$ cat src/rtl/sawtooth_freq_detector_if.sv
// Sample-strobe input and frequency-estimate output bundle for sawtooth_freq_detector.
// valid_out is a one-cycle pulse with no ready: the consumer must capture outputs on that cycle.
interface sawtooth_freq_detector_if #(
    parameter int PERIOD_W = 24
);
    logic                step_in;
    logic signed [31:0]  amp_in;
    logic [31:0]         phase_incr_out;
    logic [PERIOD_W-1:0] period_out;
    logic                valid_out;
    logic                locked_out;
    logic                overflow_out;

    modport master (
        output step_in, amp_in,
        input  phase_incr_out, period_out, valid_out, locked_out, overflow_out
    );

    modport slave (
        input  step_in, amp_in,
        output phase_incr_out, period_out, valid_out, locked_out, overflow_out
    );
endinterface

$ cat src/rtl/sawtooth_freq_detector.sv
// Recovers the oscillator phase increment (2^32 / period) from a sawtooth sample stream.
// Define SAWDET_AVG_EN to average four consecutive periods before each divide.
module sawtooth_freq_detector #(
    parameter int PERIOD_W   = 24,
    parameter int MIN_PERIOD = 2
) (
    input  logic                    clk_in,
    input  logic                    rst_in,
    sawtooth_freq_detector_if.slave bus,
    output logic [1:0]              dbg_state_o
);
`ifdef SAWDET_AVG_EN
    localparam int DIV_W = PERIOD_W + 2;
    localparam logic [DIV_W-1:0] REM_INIT = DIV_W'(4);
`else
    localparam int DIV_W = PERIOD_W;
    localparam logic [DIV_W-1:0] REM_INIT = DIV_W'(1);
`endif
    localparam logic [PERIOD_W-1:0] CNT_MAX = '1;

    typedef enum logic [1:0] {S_IDLE, S_COUNT, S_DIVIDE, S_DONE} state_e;

    state_e              state_q;
    logic                sign_q, sign_d;
    logic [PERIOD_W-1:0] cnt_q, cnt_d;
    logic                sat_q, sat_d, sat_set;
    logic [DIV_W-1:0]    div_q, rem_q, rem_low, rem_d;
    logic                quo_bit;
    logic [31:0]         quo_q, phase_q;
    logic [4:0]          iter_q;
    logic [PERIOD_W-1:0] period_q, p;
    logic                valid_q, locked_q, ovf_q;
    logic                wrap, too_short, unused_amp;
`ifdef SAWDET_AVG_EN
    logic [DIV_W-1:0]    acc_q, acc_sum;
    logic [1:0]          acc_n_q;
    assign acc_sum = acc_q + DIV_W'(p);
`endif

    assign wrap       = bus.step_in & ~sign_q & bus.amp_in[31];
    assign unused_amp = ^bus.amp_in[30:0];
    // Only meaningful when not saturated, so cnt_q + 1 cannot wrap here.
    assign p          = cnt_q + PERIOD_W'(1);
    assign too_short  = p < PERIOD_W'(MIN_PERIOD);

    always_comb begin
        sign_d  = sign_q;
        cnt_d   = cnt_q;
        sat_d   = sat_q;
        sat_set = 1'b0;
        if (bus.step_in) begin
            sign_d = bus.amp_in[31];
            if (wrap) begin
                cnt_d = '0;
                sat_d = 1'b0;
            end else if (cnt_q != CNT_MAX) begin
                cnt_d = cnt_q + PERIOD_W'(1);
                if (cnt_d == CNT_MAX) begin
                    sat_d   = 1'b1;
                    sat_set = 1'b1;
                end
            end
        end
    end

    // Remainder stays below the divisor, so the shifted-out MSB alone forces a subtract
    // and the modular difference is exact.
    assign rem_low = {rem_q[DIV_W-2:0], 1'b0};
    assign quo_bit = rem_q[DIV_W-1] | (rem_low >= div_q);
    assign rem_d   = quo_bit ? rem_low - div_q : rem_low;

    always_ff @(posedge clk_in) begin
        if (!rst_in) begin
            state_q  <= S_IDLE;
            sign_q   <= 1'b1;
            cnt_q    <= '0;
            sat_q    <= 1'b0;
            div_q    <= '0;
            rem_q    <= '0;
            quo_q    <= '0;
            iter_q   <= '0;
            phase_q  <= '0;
            period_q <= '0;
            valid_q  <= 1'b0;
            locked_q <= 1'b0;
            ovf_q    <= 1'b0;
`ifdef SAWDET_AVG_EN
            acc_q    <= '0;
            acc_n_q  <= '0;
`endif
        end else begin
            sign_q  <= sign_d;
            cnt_q   <= cnt_d;
            sat_q   <= sat_d;
            valid_q <= 1'b0;
            ovf_q   <= 1'b0;
            case (state_q)
                S_IDLE: if (wrap) state_q <= S_COUNT;
                S_COUNT: begin
                    if (wrap) begin
                        if (sat_q || too_short) begin
                            ovf_q    <= sat_q;
                            locked_q <= 1'b0;
`ifdef SAWDET_AVG_EN
                            acc_q    <= '0;
                            acc_n_q  <= '0;
                        end else if (acc_n_q != 2'd3) begin
                            acc_q    <= acc_sum;
                            acc_n_q  <= acc_n_q + 2'd1;
                        end else begin
                            div_q    <= acc_sum;
                            acc_q    <= '0;
                            acc_n_q  <= '0;
                            rem_q    <= REM_INIT;
                            iter_q   <= '0;
                            state_q  <= S_DIVIDE;
                        end
`else
                        end else begin
                            div_q    <= p;
                            rem_q    <= REM_INIT;
                            iter_q   <= '0;
                            state_q  <= S_DIVIDE;
                        end
`endif
                    end
                end
                S_DIVIDE: begin
                    rem_q  <= rem_d;
                    quo_q  <= {quo_q[30:0], quo_bit};
                    iter_q <= iter_q + 5'd1;
                    if (iter_q == 5'd31) state_q <= S_DONE;
`ifdef SAWDET_AVG_EN
                    if (wrap) begin
                        acc_q   <= '0;
                        acc_n_q <= '0;
                    end
`endif
                end
                S_DONE: begin
                    phase_q  <= quo_q;
`ifdef SAWDET_AVG_EN
                    period_q <= div_q[DIV_W-1:2];
                    if (wrap) begin
                        acc_q   <= '0;
                        acc_n_q <= '0;
                    end
`else
                    period_q <= div_q;
`endif
                    valid_q  <= 1'b1;
                    locked_q <= 1'b1;
                    state_q  <= S_COUNT;
                end
                default: state_q <= S_IDLE;
            endcase
            // A saturating counter means the estimate is stale even before a wrap arrives.
            if (sat_set) locked_q <= 1'b0;
        end
    end

    assign bus.phase_incr_out = phase_q;
    assign bus.period_out     = period_q;
    assign bus.valid_out      = valid_q;
    assign bus.locked_out     = locked_q;
    assign bus.overflow_out   = ovf_q;
    assign dbg_state_o        = state_q;
endmodule

$ cat src/flat_wrapper.sv
// flat-port wrapper written by rule: the top's interface ports become plain ports
module sawtooth_freq_detector_flat 
#(
    parameter int PERIOD_W   = 24,
    parameter int MIN_PERIOD = 2
)
  (clk_in, rst_in, dbg_state_o, bus_step_in, bus_amp_in, bus_phase_incr_out, bus_period_out, bus_valid_out, bus_locked_out, bus_overflow_out);
  sawtooth_freq_detector_if #(.PERIOD_W(PERIOD_W)) bus_i ();
  input  logic clk_in;
  input  logic rst_in;
  output logic [1:0] dbg_state_o;
  input wire logic [$bits(bus_i.step_in)-1:0] bus_step_in;
  input wire logic [$bits(bus_i.amp_in)-1:0] bus_amp_in;
  output wire logic [$bits(bus_i.phase_incr_out)-1:0] bus_phase_incr_out;
  output wire logic [$bits(bus_i.period_out)-1:0] bus_period_out;
  output wire logic [$bits(bus_i.valid_out)-1:0] bus_valid_out;
  output wire logic [$bits(bus_i.locked_out)-1:0] bus_locked_out;
  output wire logic [$bits(bus_i.overflow_out)-1:0] bus_overflow_out;
  assign bus_i.step_in = bus_step_in;
  assign bus_i.amp_in = bus_amp_in;
  assign bus_phase_incr_out = bus_i.phase_incr_out;
  assign bus_period_out = bus_i.period_out;
  assign bus_valid_out = bus_i.valid_out;
  assign bus_locked_out = bus_i.locked_out;
  assign bus_overflow_out = bus_i.overflow_out;
  sawtooth_freq_detector #(.PERIOD_W(PERIOD_W), .MIN_PERIOD(MIN_PERIOD)) u_core (.clk_in(clk_in), .rst_in(rst_in), .bus(bus_i), .dbg_state_o(dbg_state_o));
endmodule
$ cat config.mk
export PLATFORM = ihp-sg13g2
export DESIGN_NAME = sawtooth_freq_detector_flat
export DESIGN_NICKNAME = d
export VERILOG_FILES = /design/src/rtl/sawtooth_freq_detector_if.sv /design/src/rtl/sawtooth_freq_detector.sv /design/src/flat_wrapper.sv
export SDC_FILE = /design/constraint.sdc
export NUM_CORES = 1
export LEC_CHECK = 0
export BUFFER_PORTS_ARGS = -buffer_cell sg13g2_buf_2
export CORE_AREA = 18 18 245 248
export CTS_CLUSTER_SIZE = 8
export DETAILED_ROUTE_END_ITERATION = 10
export DIE_AREA = 0 0 263 266
export GPL_TIMING_DRIVEN = 0
export SLEW_MARGIN = 20
export SYNTH_ARGS = -nofsm -noshare
export SYNTH_HDL_FRONTEND = slang
export SYNTH_SLANG_ARGS = --single-unit
export TNS_END_PERCENT = 100
$ cat constraint.sdc
create_clock -name clk_in -period 2.65 [get_ports clk_in]
set_input_delay 0.265 -clock clk_in [delete_from_list [all_inputs] [get_ports clk_in]]
set_output_delay 0.265 -clock clk_in [all_outputs]
set_load 0.1 [all_outputs]
After elaboration in Yosys (flattened, before gate mapping) --
Index checks and enable logic that the tools add are counted. Widths: inputs -> output; s select.
Storage, ports and cells: register bits 172, input bits 35, output and inout port bits 61, word-level logic and storage cells 74
Operators by class: add/sub/neg operators 3, magnitude comparators 2, equal/unequal tests 11, mux-type cells 25, bitwise logic cells 6, reductions and logical operators 14
Operators with widths (count):
- $mux 24 | 5
- $pmux 24 s2 | 1
- $add 24x1->24 const B | 1
- $eq 24x24->1 const B | 1
- $ge 24x24->1 | 1
- $lt 24x2->1 const B | 1
- $ne 24x24->1 const B | 1
- $sub 24x24->24 | 1
- $reduce_and 3->1 | 4
- $mux 1 | 10
- $mux 5 | 2
- $pmux 5 s2 | 1
- $mux 2 | 4
- $ne 2x1->1 const B | 4
- $pmux 2 s4 | 1
- $reduce_and 4->1 | 2
- $reduce_bool 2->1 | 4
- $add 5x1->5 const B | 1
- $eq 5x5->1 const B | 1
- $eq 2x2->1 const B | 2
- $not 1->1 | 3
- $and 1x1->1 | 2
- $eq 2x1->1 const B | 1
- $logic_not 2->1 | 1
- 6 further kinds | 6

Depth between registers and ports, before layout --
Gate-level depths: netlist of the first run.
depth in word-level cells 7, gate-level depth with buffers 16, depth with buffers taken out 11

Worst setup path before layout of the first run --
OpenSTA, ideal clock, no wires.
kind register -> register, start point reg u_core.div_q[1], end point reg u_core.rem_q[9], library setup time 0.128 ns, arrival time 1.771 ns, required time 2.522 ns, path slack 0.750 ns, cell stages (with the launch flop) 17, path buffers 5, period minus slack after synthesis 1.900 ns, path through dfrbpq_1 -> buf_8 -> nor2b_2 -> or4_1 -> a221oi_1 -> buf_4 -> o21ai_1 -> nor2_1 -> o21ai_1 -> buf_8 -> a21o_1 -> o21ai_1 -> buf_8 -> buf_16 -> a221oi_1 -> xnor2_1 -> o21ai_1
On the way: longest elaborated chain between the ends 4, elaborated cells on any way between the ends 5, those cells by class 1 x add/sub; 1 x order compare; 2 x mux; 1 x bitwise
RTL lines:
- start: declaration | RTL line sawtooth_freq_detector.sv:27 | logic [DIV_W-1:0] div_q, rem_q, rem_low, rem_d;
- start signal: assignment | RTL line sawtooth_freq_detector.sv:120 | div_q <= p;
- $ge 24x24->1 | RTL line sawtooth_freq_detector.sv:69 | assign quo_bit = rem_q[DIV_W-1] | (rem_low >= div_q);
- $or 1x1->1 | RTL line sawtooth_freq_detector.sv:69
- $mux 24 * | RTL line sawtooth_freq_detector.sv:70 | assign rem_d = quo_bit ? rem_low - div_q : rem_low;
- $pmux 24 s2 * | RTL line sawtooth_freq_detector.sv:97 | case (state_q)
- end signal: assignment | RTL line sawtooth_freq_detector.sv:129 | rem_q <= rem_d;
- end: declaration | RTL line sawtooth_freq_detector.sv:27
Every way passes the cells marked *; elsewhere a longest branch is shown, timed or not. A chain may end at the register's enable or synchronous reset.

Worst setup path in the final report of the first run --
start point reg u_core.rem_q[0], end point reg u_core.rem_q[21]
On the way: longest elaborated chain between the ends 4, elaborated cells on any way between the ends 5, those cells by class 1 x add/sub; 1 x order compare; 2 x mux; 1 x bitwise
RTL lines (RTL line):
- $ge 24x24->1 | sawtooth_freq_detector.sv:69
- $or 1x1->1 | sawtooth_freq_detector.sv:69
- $mux 24 * | sawtooth_freq_detector.sv:70
- $pmux 24 s2 * | sawtooth_freq_detector.sv:97
Marked as above.

==> flow_summary.yaml, run 1 <==
run_status:
  status: "finished, violations left"
  violations: "fanout limit"
yosys:
  yosys.area_share.simple: 0.256
  yosysMostFrequentCell: "nand2_1"
  synth_comb_area_leader: "simple AND/OR/NAND/NOR gates"
  seq_area_frac_synth: 0.472
  synth-seq-cells: 172
  synthTopCellsByArea: "dfrbpq_1, nand2_1, a21oi_1"
  synth.area.mux_share: 0.00102
  syn_area_sq_um: 17800
  synthCells: 1159
  syn_avg_cell_area_sq_um: 15.4
  netlist_top_cells_count: "nand2_1, dfrbpq_1, a21oi_1"
  yosys_warnings: 1
  synth-compound-area-share: 0.130
  yosysTopAreaCell: "dfrbpq_1"
  synth-xor-area-share: 0.0504
  synthFlopType: "dfrbpq_1"
  ys_types: 40
  synth_top_area_frac: 0.472
critical_path:
  worst-endpoint-required_ns: 2.89
  arrival_ns: 2.73
  start_kind: "flip-flop"
  worstSetupPathType: "flip-flop to flip-flop"
  worstSetupEndpointType: "flip-flop"
  crit_path_max_fanout: 8
clock_network:
  cts_buffers: 49
  clock_latency_ns: 0.38
  clk_path_buf_depth: 3
  htree_levels: 5
  cts_root_buf: "buf_8"
  cts_tree: "done"
  cts.reportedPaths.clkPinSlew_ns: 0.03
  clock-sinks: 172
grt:
  grt_max_degree: 17
  grt_pass1_vias: 8829
  track_usage: 0.0715
  overflow: 0
  antenna_found_initial: 0
  grt_pass1_wl_microns: 58700
placed_design:
  dp.cells: 1458
  port_buffers: 63
  dp_hpwl_microns: 29700
  place_area_sq_um: 20100
  routabilityCongestion: 0.481
power:
  power_density_nw_per_um2: 291
  max-vdd-ir-drop_mv: 23.8
  p_leak_nw: 1950
  power_mw: 6.36
detailed_routing:
  wl_metal3_microns: 17500
  metal2_length_microns: 19100
  via_per_inst: 5.63
  wl_metal4_microns: 846
  routed.top_layer: "Metal4"
  via_count: 8617
  drc: 0
  finalWirelength_microns: 37400
  firstDrtPassIters: 5
  drt-wirelength-per-cell_microns: 24.4
  drt_iter0_drc: 377
  drtAntennaViolNets: 0
timing:
  finalSetupViolations: 0
  final.min_clock_period_ns: 2.49
  worstMarginPinSlew_ns: 0.460
  maxSlewViolCount: 0
  maxSlewHeadroom: 0.816
  max_freq_mhz: 402
  finalCritPeriodShare: 0.938
  setup_tns_ns: 0
  drv_fanout: 1
  hold_violations: 0
  skew_ns: 0.00814
job:
  cap_violations: 0
worst_hold_path:
  hold_path_class: "primary input to flip-flop"
layout:
  drive_gt1_frac: 0.126
  final_cells: 1531
  final_cell_area_sq_um: 21800
  antenna_cells: 0
  final_nets: 1556
  area_growth_pct: 22.3
floorplan:
  tap_cells: 0
  core_area_sq_um: 51400
  ioPinCount: 96
  die_w_microns: 263
  die_area_sq_um: 70000
  dieHeight_microns: 266
  fp-row-count: 60
  initial_core_util: 0.347
## cell type report
type | count | area, sq um
Clock inverter | 12 | 65.3
Multi-Input combinational cell | 841 | 7810
Clock buffer | 49 | 1500
Buffer | 115 | 1440
Sequential cell | 172 | 8430
Tie cell | 172 | 1250
Inverter | 30 | 163
Timing Repair Buffer | 140 | 1170
Fill cell | 3179 | 29600
## power by group
group	internal, mW	switching [mW]
Combinational	0.0392	0.102
Clock	1.80	0.892
Sequential	3.52	0.00188
Total	5.36	0.996
## through the flow
step	utilization	setup slack, ns	hold WS (ns)
floorplan	-	0.750	0.270
global placement	0.383	0.325	0.286
detailed placement	0.392	-0.129	0.293
CTS	0.423	0.0187	0.0954
global route	0.425	-0.0109	0.110
finish	0.425	0.165	0.118
## logic make-up (layout without fill, tap and decap cells)
kind of cell | Yosys count | after routing
simple gates | 545 | 545
other cells | 1 | 172
flops | 172 | 172
mux | 1 | 1
buf+inv | 145 | 346
xor+xnor | 62 | 62
compound gates | 233 | 233
## sequential cells by signal, summed over array words and instances, names as in the netlist
register,count
u_core.bus.valid_out,1
u_core.iter_q,5
u_core.div_q,24
u_core.sign_q,1
u_core.cnt_q,24
u_core.rem_q,24
u_core.sat_q,1
u_core.bus.phase_incr_out,32
u_core.dbg_state_o,2
u_core.quo_q,32
u_core.bus.overflow_out,1
u_core.bus.locked_out,1
u_core.bus.period_out,24
## layout by cell type, fill, tap and decap left out, types with 20 or more instances in the layout
cell | netlist | final
xnor2_1 | 45 | 45
o21ai_1 | 48 | 48
inv_1 | 30 | 42
buf_2 | 10 | 81
buf_8 | 27 | 61
nand2b_1 | 32 | 32
dfrbpq_1 | 172 | 171
nor2_1 | 125 | 124
nor3_1 | 20 | 20
nand2_1 | 189 | 189
tiehi | 1 | 172
a21oi_1 | 138 | 138
buf_1 | 66 | 133
nand3_1 | 85 | 85
a221oi_1 | 27 | 27
## layer usage
layer | track usage | vias to the layer above
Metal1 | - | 4609
Metal2 | 0.167 | 3863
Metal3 | 0.122 | 145
Metal4 | 0.00113 | 0
Metal5 | 0 | -
## repair_timing
item	4_1_cts	5_1_grt
hold endpoints to repair	0	0
setup buffers	1	11
gates resized for setup	2	9
endpoints found under the setup margin	8	41
pin swaps	1	7
hold buffers	0	0
cloned	0	0
## final timing paths
path	cells after the start	start	to	slack [ns]
worst max-delay path	16	u_core.rem_q[0]	u_core.rem_q[21]	0.16
worst max register to register	16	u_core.rem_q[0]	u_core.rem_q[21]	0.16
worst min register to register	2	u_core.bus.phase_incr_out[28]	u_core.bus.phase_incr_out[28]	0.30
worst min-delay path	3	bus_amp_in[31]	u_core.sign_q	0.12
## worst max-delay path: stages (launching register included)
cell and delay (ns):
dfrbpq_1 0.20, nor2b_2 0.10, or4_1 0.23, a221oi_1 0.17, buf_4 0.15, o21ai_1 0.13
nor2_2 0.13, or2_1 0.14, a221oi_1 0.11, o21ai_1 0.19, buf_8 0.13, buf_4 0.13
buf_16 0.09, buf_2 0.12, a221oi_1 0.11, xnor2_1 0.12, o21ai_1 0.09
Note: power is estimated with default switching activity, not from simulation.
==> run 2, diff against run 1 <==
CORE_AREA = 18 18 192 195   (was 18 18 245 248)
DIE_AREA = 0 0 210 213   (was 0 0 263 266)
PLACE_DENSITY = 0.82   (was default)
==> run 2 against run 1 <==
Effect of this change:
- the flow still finishes with violations (fanout limit)
- clock skew rose by 0.0014 ns
- fmax is 0.78% lower
- critical path type unchanged
- count of clock-buffer cells in the layout stayed put
- largest power group unchanged
- critical endpoint unchanged
- utilization rose by 30 points
- worst hold slack better by 0.0091 ns
- flip-flop and latch count is the same
- via count increased by 4.2%
==> flow_summary.yaml, run 2 (synthesized netlist as in run 1, its figures left out) <==
run_status:
  status: "finished, violations left"
  violations: "fanout limit"
detailed_routing:
  via_count: 8975
  drt-wirelength-per-cell_microns: 24.1
  drtAntennaViolNets: 0
  drt_iter0_drc: 607
  via_per_inst: 5.86
  drc: 0
  finalWirelength_microns: 36800
  firstDrtPassIters: 5
floorplan:
  die_area_sq_um: 44700
  dieHeight_microns: 213
  ioPinCount: 96
  fp-row-count: 46
  core_area_sq_um: 30200
  tap_cells: 0
  die_w_microns: 210
  initial_core_util: 0.591
critical_path:
  path_buf_inv: 6
  crit_chain: "nand2b_2 > o21ai_1 > a221oi_1 > buf_2 > a221oi_1 > o21ai_1 > buf_2 > a221oi_1 > o21ai_1 > buf_8 > buf_2 > buf_16 > buf_2 > a221oi_1 > xnor2_1 > o21ai_1"
  cp_top_family: "compound AO/OA/AOI/OAI gates"
  reg2regPathDepth: 16
  start_kind: "flip-flop"
  worstSetupPathType: "flip-flop to flip-flop"
  crit_path_max_fanout: 8
  slowest_stage: "dfrbpq_1"
  worst_path_largest_cell_delay_ns: 0.25
  crit_cells: 16
  worstSetupEndpointType: "flip-flop"
  worst-endpoint-required_ns: 2.89
  arrival_ns: 2.74
clock_network:
  cts_root_buf: "buf_8"
  clock_latency_ns: 0.38
  postCtsHoldBufs: 0
  cts.reportedPaths.clkPinSlew_ns: 0.03
  cts_buffers: 49
  cts_tree: "done"
  clk_path_buf_depth: 3
  htree_levels: 5
  clock-sinks: 172
placed_design:
  dp.cells: 1458
  place_area_sq_um: 20100
  port_buffers: 63
  dp_hpwl_microns: 27700
  routabilityCongestion: 0.495
timing:
  hold_violations: 0
  maxSlewHeadroom: 0.822
  finalCritPeriodShare: 0.945
  maxSlewViolCount: 0
  final.min_clock_period_ns: 2.50
  finalSetupViolations: 0
  drv_fanout: 1
  skew_ns: 0.00953
  max_freq_mhz: 399
  worstMarginPinSlew_ns: 0.446
grt:
  grt_pass1_vias: 8751
  track_usage: 0.109
  antenna_found_initial: 0
  grt_pass1_wl_microns: 57600
  grt_max_degree: 17
  overflow: 0
power:
  power_density_nw_per_um2: 291
  max-vdd-ir-drop_mv: 9.58
  p_leak_nw: 655
layout:
  drive_gt1_frac: 0.123
  area_growth_pct: 22.3
  layout_common_cells: "nand2_1, dfrbpq_1, tiehi"
  utilization: 0.722
  final_nets: 1556
  antenna_cells: 0
  final_cells: 1531
  final_cell_area_sq_um: 21800
  layout_commonest_cell: "nand2_1"
worst_hold_path:
  holdPathStages: 3
  hold_path_class: "primary input to flip-flop"
job:
  cap_violations: 0
run 2: cell count changes in the layout (fill, tap and decap cells not counted):
cell	previous run	this run
nor2b_2	5	4
buf_4	10	9
buf_2	81	80
buf_1	133	135
nor2b_1	18	19
dfrbpq_1	171	172
dfrbpq_2	1	0
run 2: through the flow:
stage / power [mW] / TNS (ns) / hold slack, ns / worst slack (ns)
final: 6.35 / 0 / 0.127 / 0.145
after global routing: 6.49 / -0.00168 / 0.121 / -0.00168
after CTS: 6.35 / 0 / 0.109 / 0.0795
after detailed placement: 3.68 / -0.593 / 0.289 / -0.103
after global placement: 3.67 / 0 / 0.287 / 0.381
after floorplan: 3.64 / 0 / 0.270 / 0.750
run 2: worst paths after layout:
check,start,end,slack (ns)
setup / recovery,u_core.div_q[11],u_core.rem_q[21],0.15
hold / removal,bus_amp_in[31],u_core.sign_q,0.13
setup reg to reg,u_core.div_q[11],u_core.rem_q[21],0.15
hold reg to reg,u_core.bus.phase_incr_out[6],u_core.bus.phase_incr_out[6],0.29
run 2: worst register-to-register path: stages (launching register included):
cell      delay, ns
dfrbpq_1       0.25
nand2b_2       0.19
o21ai_1        0.17
a221oi_1       0.07
buf_2          0.12
a221oi_1       0.18
o21ai_1        0.09
buf_2          0.10
a221oi_1       0.16
o21ai_1        0.16
buf_8          0.11
buf_2          0.14
buf_16         0.10
buf_2          0.13
a221oi_1       0.18
xnor2_1        0.11
o21ai_1        0.10
run 2: final cells by class:
type | count | area [sq um]
Sequential cell | 172 | 8430
Fill cell | 1420 | 8400
Multi-Input combinational cell | 841 | 7810
Clock buffer | 49 | 1500
Buffer | 115 | 1440
Tie cell | 172 | 1250
Timing Repair Buffer | 140 | 1160
Inverter | 30 | 163
Clock inverter | 12 | 65.3
run 2: power breakdown:
| group | internal [mW] | switching, mW |
|---|---|---|
| Combinational | 0.0387 | 0.101 |
| Sequential | 3.52 | 0.00183 |
| Clock | 1.80 | 0.883 |
run 2: metal layers:
layer	vias up	wire [microns]	track usage
Metal2	4078	19300	0.285
Metal1	4602	-	-
Metal5	-	15	0
Metal3	293	15700	0.164
Metal4	2	1840	0.00250
run 2: timing repair:
item                                    4_1_cts  5_1_grt
endpoints found under the setup margin       20       41
gates resized for setup                       2        4
pin swaps                                     2        7
setup buffers                                 1       11
==> run 3, diff against run 2 <==
CTS_BUF_LIST = sg13g2_buf_16   (was default)
==> run 3 against run 2 <==
Effect of this change:
- the run still ends with fanout limit unresolved
- non-clock buffer count rose by 2
- final cell count rose by 0.13%
- die area did not move
- highest routed layer unchanged
- sequential share of layout area fell by 1.3 points
- critical path depth rose by 1
- fmax fell by 0.50%
- first-iteration DRC count rose by 12%
==> flow_summary.yaml, run 3 (synthesized netlist as in run 1, its figures left out) <==
timing:
  maxSlewHeadroom: 0.812
  drv_fanout: 1
  maxSlewViolCount: 0
  setup_tns_ns: 0
  fin_ws_ns: 0.133
  finalCritPeriodShare: 0.950
  finalSetupViolations: 0
  skew_ns: 0.00566
  rsz0062_at_grt: "true"
  worstMarginPinSlew_ns: 0.470
  max_freq_mhz: 397
  hold_violations: 0
  holdWs_ns: 0.217
  final.min_clock_period_ns: 2.52
floorplan:
  die_area_sq_um: 44700
  core_area_sq_um: 30200
  tap_cells: 0
  fp-row-count: 46
  ioPinCount: 96
  initial_core_util: 0.591
  die_w_microns: 210
  dieHeight_microns: 213
critical_path:
  rrSetupSlack_ns: 0.13
  arrival_ns: 2.67
  start_kind: "flip-flop"
  cp_top_family: "compound AO/OA/AOI/OAI gates"
  worst-endpoint-required_ns: 2.80
  path_buf_inv: 6
  reg2regPathDepth: 17
  worstSetupPathType: "flip-flop to flip-flop"
  crit_path_max_fanout: 8
  crit_top_cell: "o21ai_1"
  slowest_stage: "dfrbpq_1"
  worst_path_largest_cell_delay_ns: 0.23
  crit_cells: 17
  crit_chain: "nor2b_1 > nor3_1 > a221oi_1 > buf_4 > o21ai_1 > nor2_2 > o21ai_1 > buf_8 > a21o_1 > o21ai_1 > buf_8 > buf_2 > buf_16 > buf_2 > a221oi_1 > xnor2_1 > o21ai_1"
  worstSetupEndpointType: "flip-flop"
clock_network:
  clock_latency_ns: 0.29
  cts_root_buf: "buf_16"
  cts.reportedPaths.clkPinSlew_ns: 0.02
  clock-sinks: 172
  htree_levels: 5
  clk_path_buf_depth: 3
  cts_buffers: 49
  cts_tree: "done"
detailed_routing:
  finalWirelength_microns: 37900
  drt-wirelength-per-cell_microns: 24.8
  drc: 0
  drtAntennaViolNets: 0
  via_per_inst: 5.99
  firstDrtPassIters: 6
  wl_metal4_microns: 2100
  metal2_length_microns: 19900
  via_count: 9190
  drt_iter0_drc: 680
  wl_metal3_microns: 16000
grt:
  grt_max_degree: 17
  track_usage: 0.113
  antenna_found_initial: 0
  overflow: 0
  grt_pass1_wl_microns: 59500
  grt_pass1_vias: 8889
power:
  combPwrFrac: 0.019
  power.clock.fraction: 0.503
  p_seq_frac: 0.477
  p_sw_frac: 0.153
  power_density_nw_per_um2: 328
  max-vdd-ir-drop_mv: 43.8
  p_sw_mw: 1.13
  p_int_mw: 6.25
  p_leak_nw: 642
layout:
  multi_input_area_sq_um: 7810
  layout.area.seq_sq_um: 8430
  layout_common_cells: "nand2_1, dfrbpq_1, tiehi"
  antenna_cells: 0
  layout_commonest_cell: "nand2_1"
  nFillCells: 1310
  final_nets: 1558
  area_growth_pct: 26.4
  drive_gt1_frac: 0.123
placed_design:
  routabilityCongestion: 0.495
  dp_hpwl_microns: 27700
  post-place-ws_ns: -0.103
  port_buffers: 63
worst_hold_path:
  holdPathStages: 3
  hold_path_class: "primary input to flip-flop"
run_status:
  violations: "fanout limit"
  status: "finished, violations left"
job:
  cap_violations: 0
run 3: changes by cell type in the layout (fill, tap and decap cells not counted), sizes merged:
cell	change
buf	+2
run 3: per-stage QoR:
step	total power [mW]	util	cell area (sq um)	instances
4_1_cts	7.39	0.743	22400	1521
3_3_place_gp	3.67	0.651	19700	1393
5_1_grt	7.53	0.746	22600	1533
3_5_place_dp	3.68	0.666	20100	1458
6_report	7.39	0.746	22600	1533
2_1_floorplan	3.64	-	19100	1330
run 3: worst reg2reg max path, stage delays in order, from the launching register on:
cell and delay (ns):
dfrbpq_1 0.23, nor2b_1 0.12, nor3_1 0.12, a221oi_1 0.10, buf_4 0.11, o21ai_1 0.21
nor2_2 0.11, o21ai_1 0.17, buf_8 0.12, a21o_1 0.10, o21ai_1 0.10, buf_8 0.11
buf_2 0.14, buf_16 0.11, buf_2 0.13, a221oi_1 0.18, xnor2_1 0.11, o21ai_1 0.10
run 3: path summary, 6_finish.rpt:
check	from	end
setup / recovery	u_core.div_q[4]	u_core.rem_q[21]
hold / removal	bus_amp_in[31]	u_core.sign_q
setup reg to reg	u_core.div_q[4]	u_core.rem_q[21]
hold reg to reg	u_core.bus.phase_incr_out[6]	u_core.bus.phase_incr_out[6]
run 3: cell type report:
| cell class | instances | area share |
|---|---|---|
| Buffer | 115 | 0.0640 |
| Inverter | 30 | 0.00724 |
| Sequential cell | 172 | 0.374 |
| Multi-Input combinational cell | 841 | 0.346 |
| Timing Repair Buffer | 142 | 0.0521 |
| Tie cell | 172 | 0.0554 |
| Clock inverter | 12 | 0.00290 |
| Clock buffer | 49 | 0.0986 |
run 3: repair_timing:
| item | in CTS | in global routing |
|---|---|---|
| pin swaps | 3 | 7 |
| setup buffers | 2 | 12 |
| setup endpoints to repair | 11 | 40 |
| gates resized for setup | 1 | 5 |
| hold buffers | 0 | 0 |
run 3: power by group through the flow:
| stage | clock [mW] | sequential [mW] | combinational [mW] |
|---|---|---|---|
| after floorplan | 0 | 3.55 | 0.0898 |
| after CTS | 3.73 | 3.53 | 0.131 |
| after detailed placement | 0 | 3.55 | 0.129 |
| after global placement | 0 | 3.55 | 0.117 |
| final | 3.72 | 3.53 | 0.142 |
| after global routing | 3.84 | 3.53 | 0.156 |
run 3: metal layers:
layer   global-route usage  share of wire  up-vias
Metal5                   0        0.00045        -
Metal4             0.00431          0.055        3
Metal3               0.167           0.42      372
Metal2               0.295           0.52     4207
Metal1                   -              -     4608
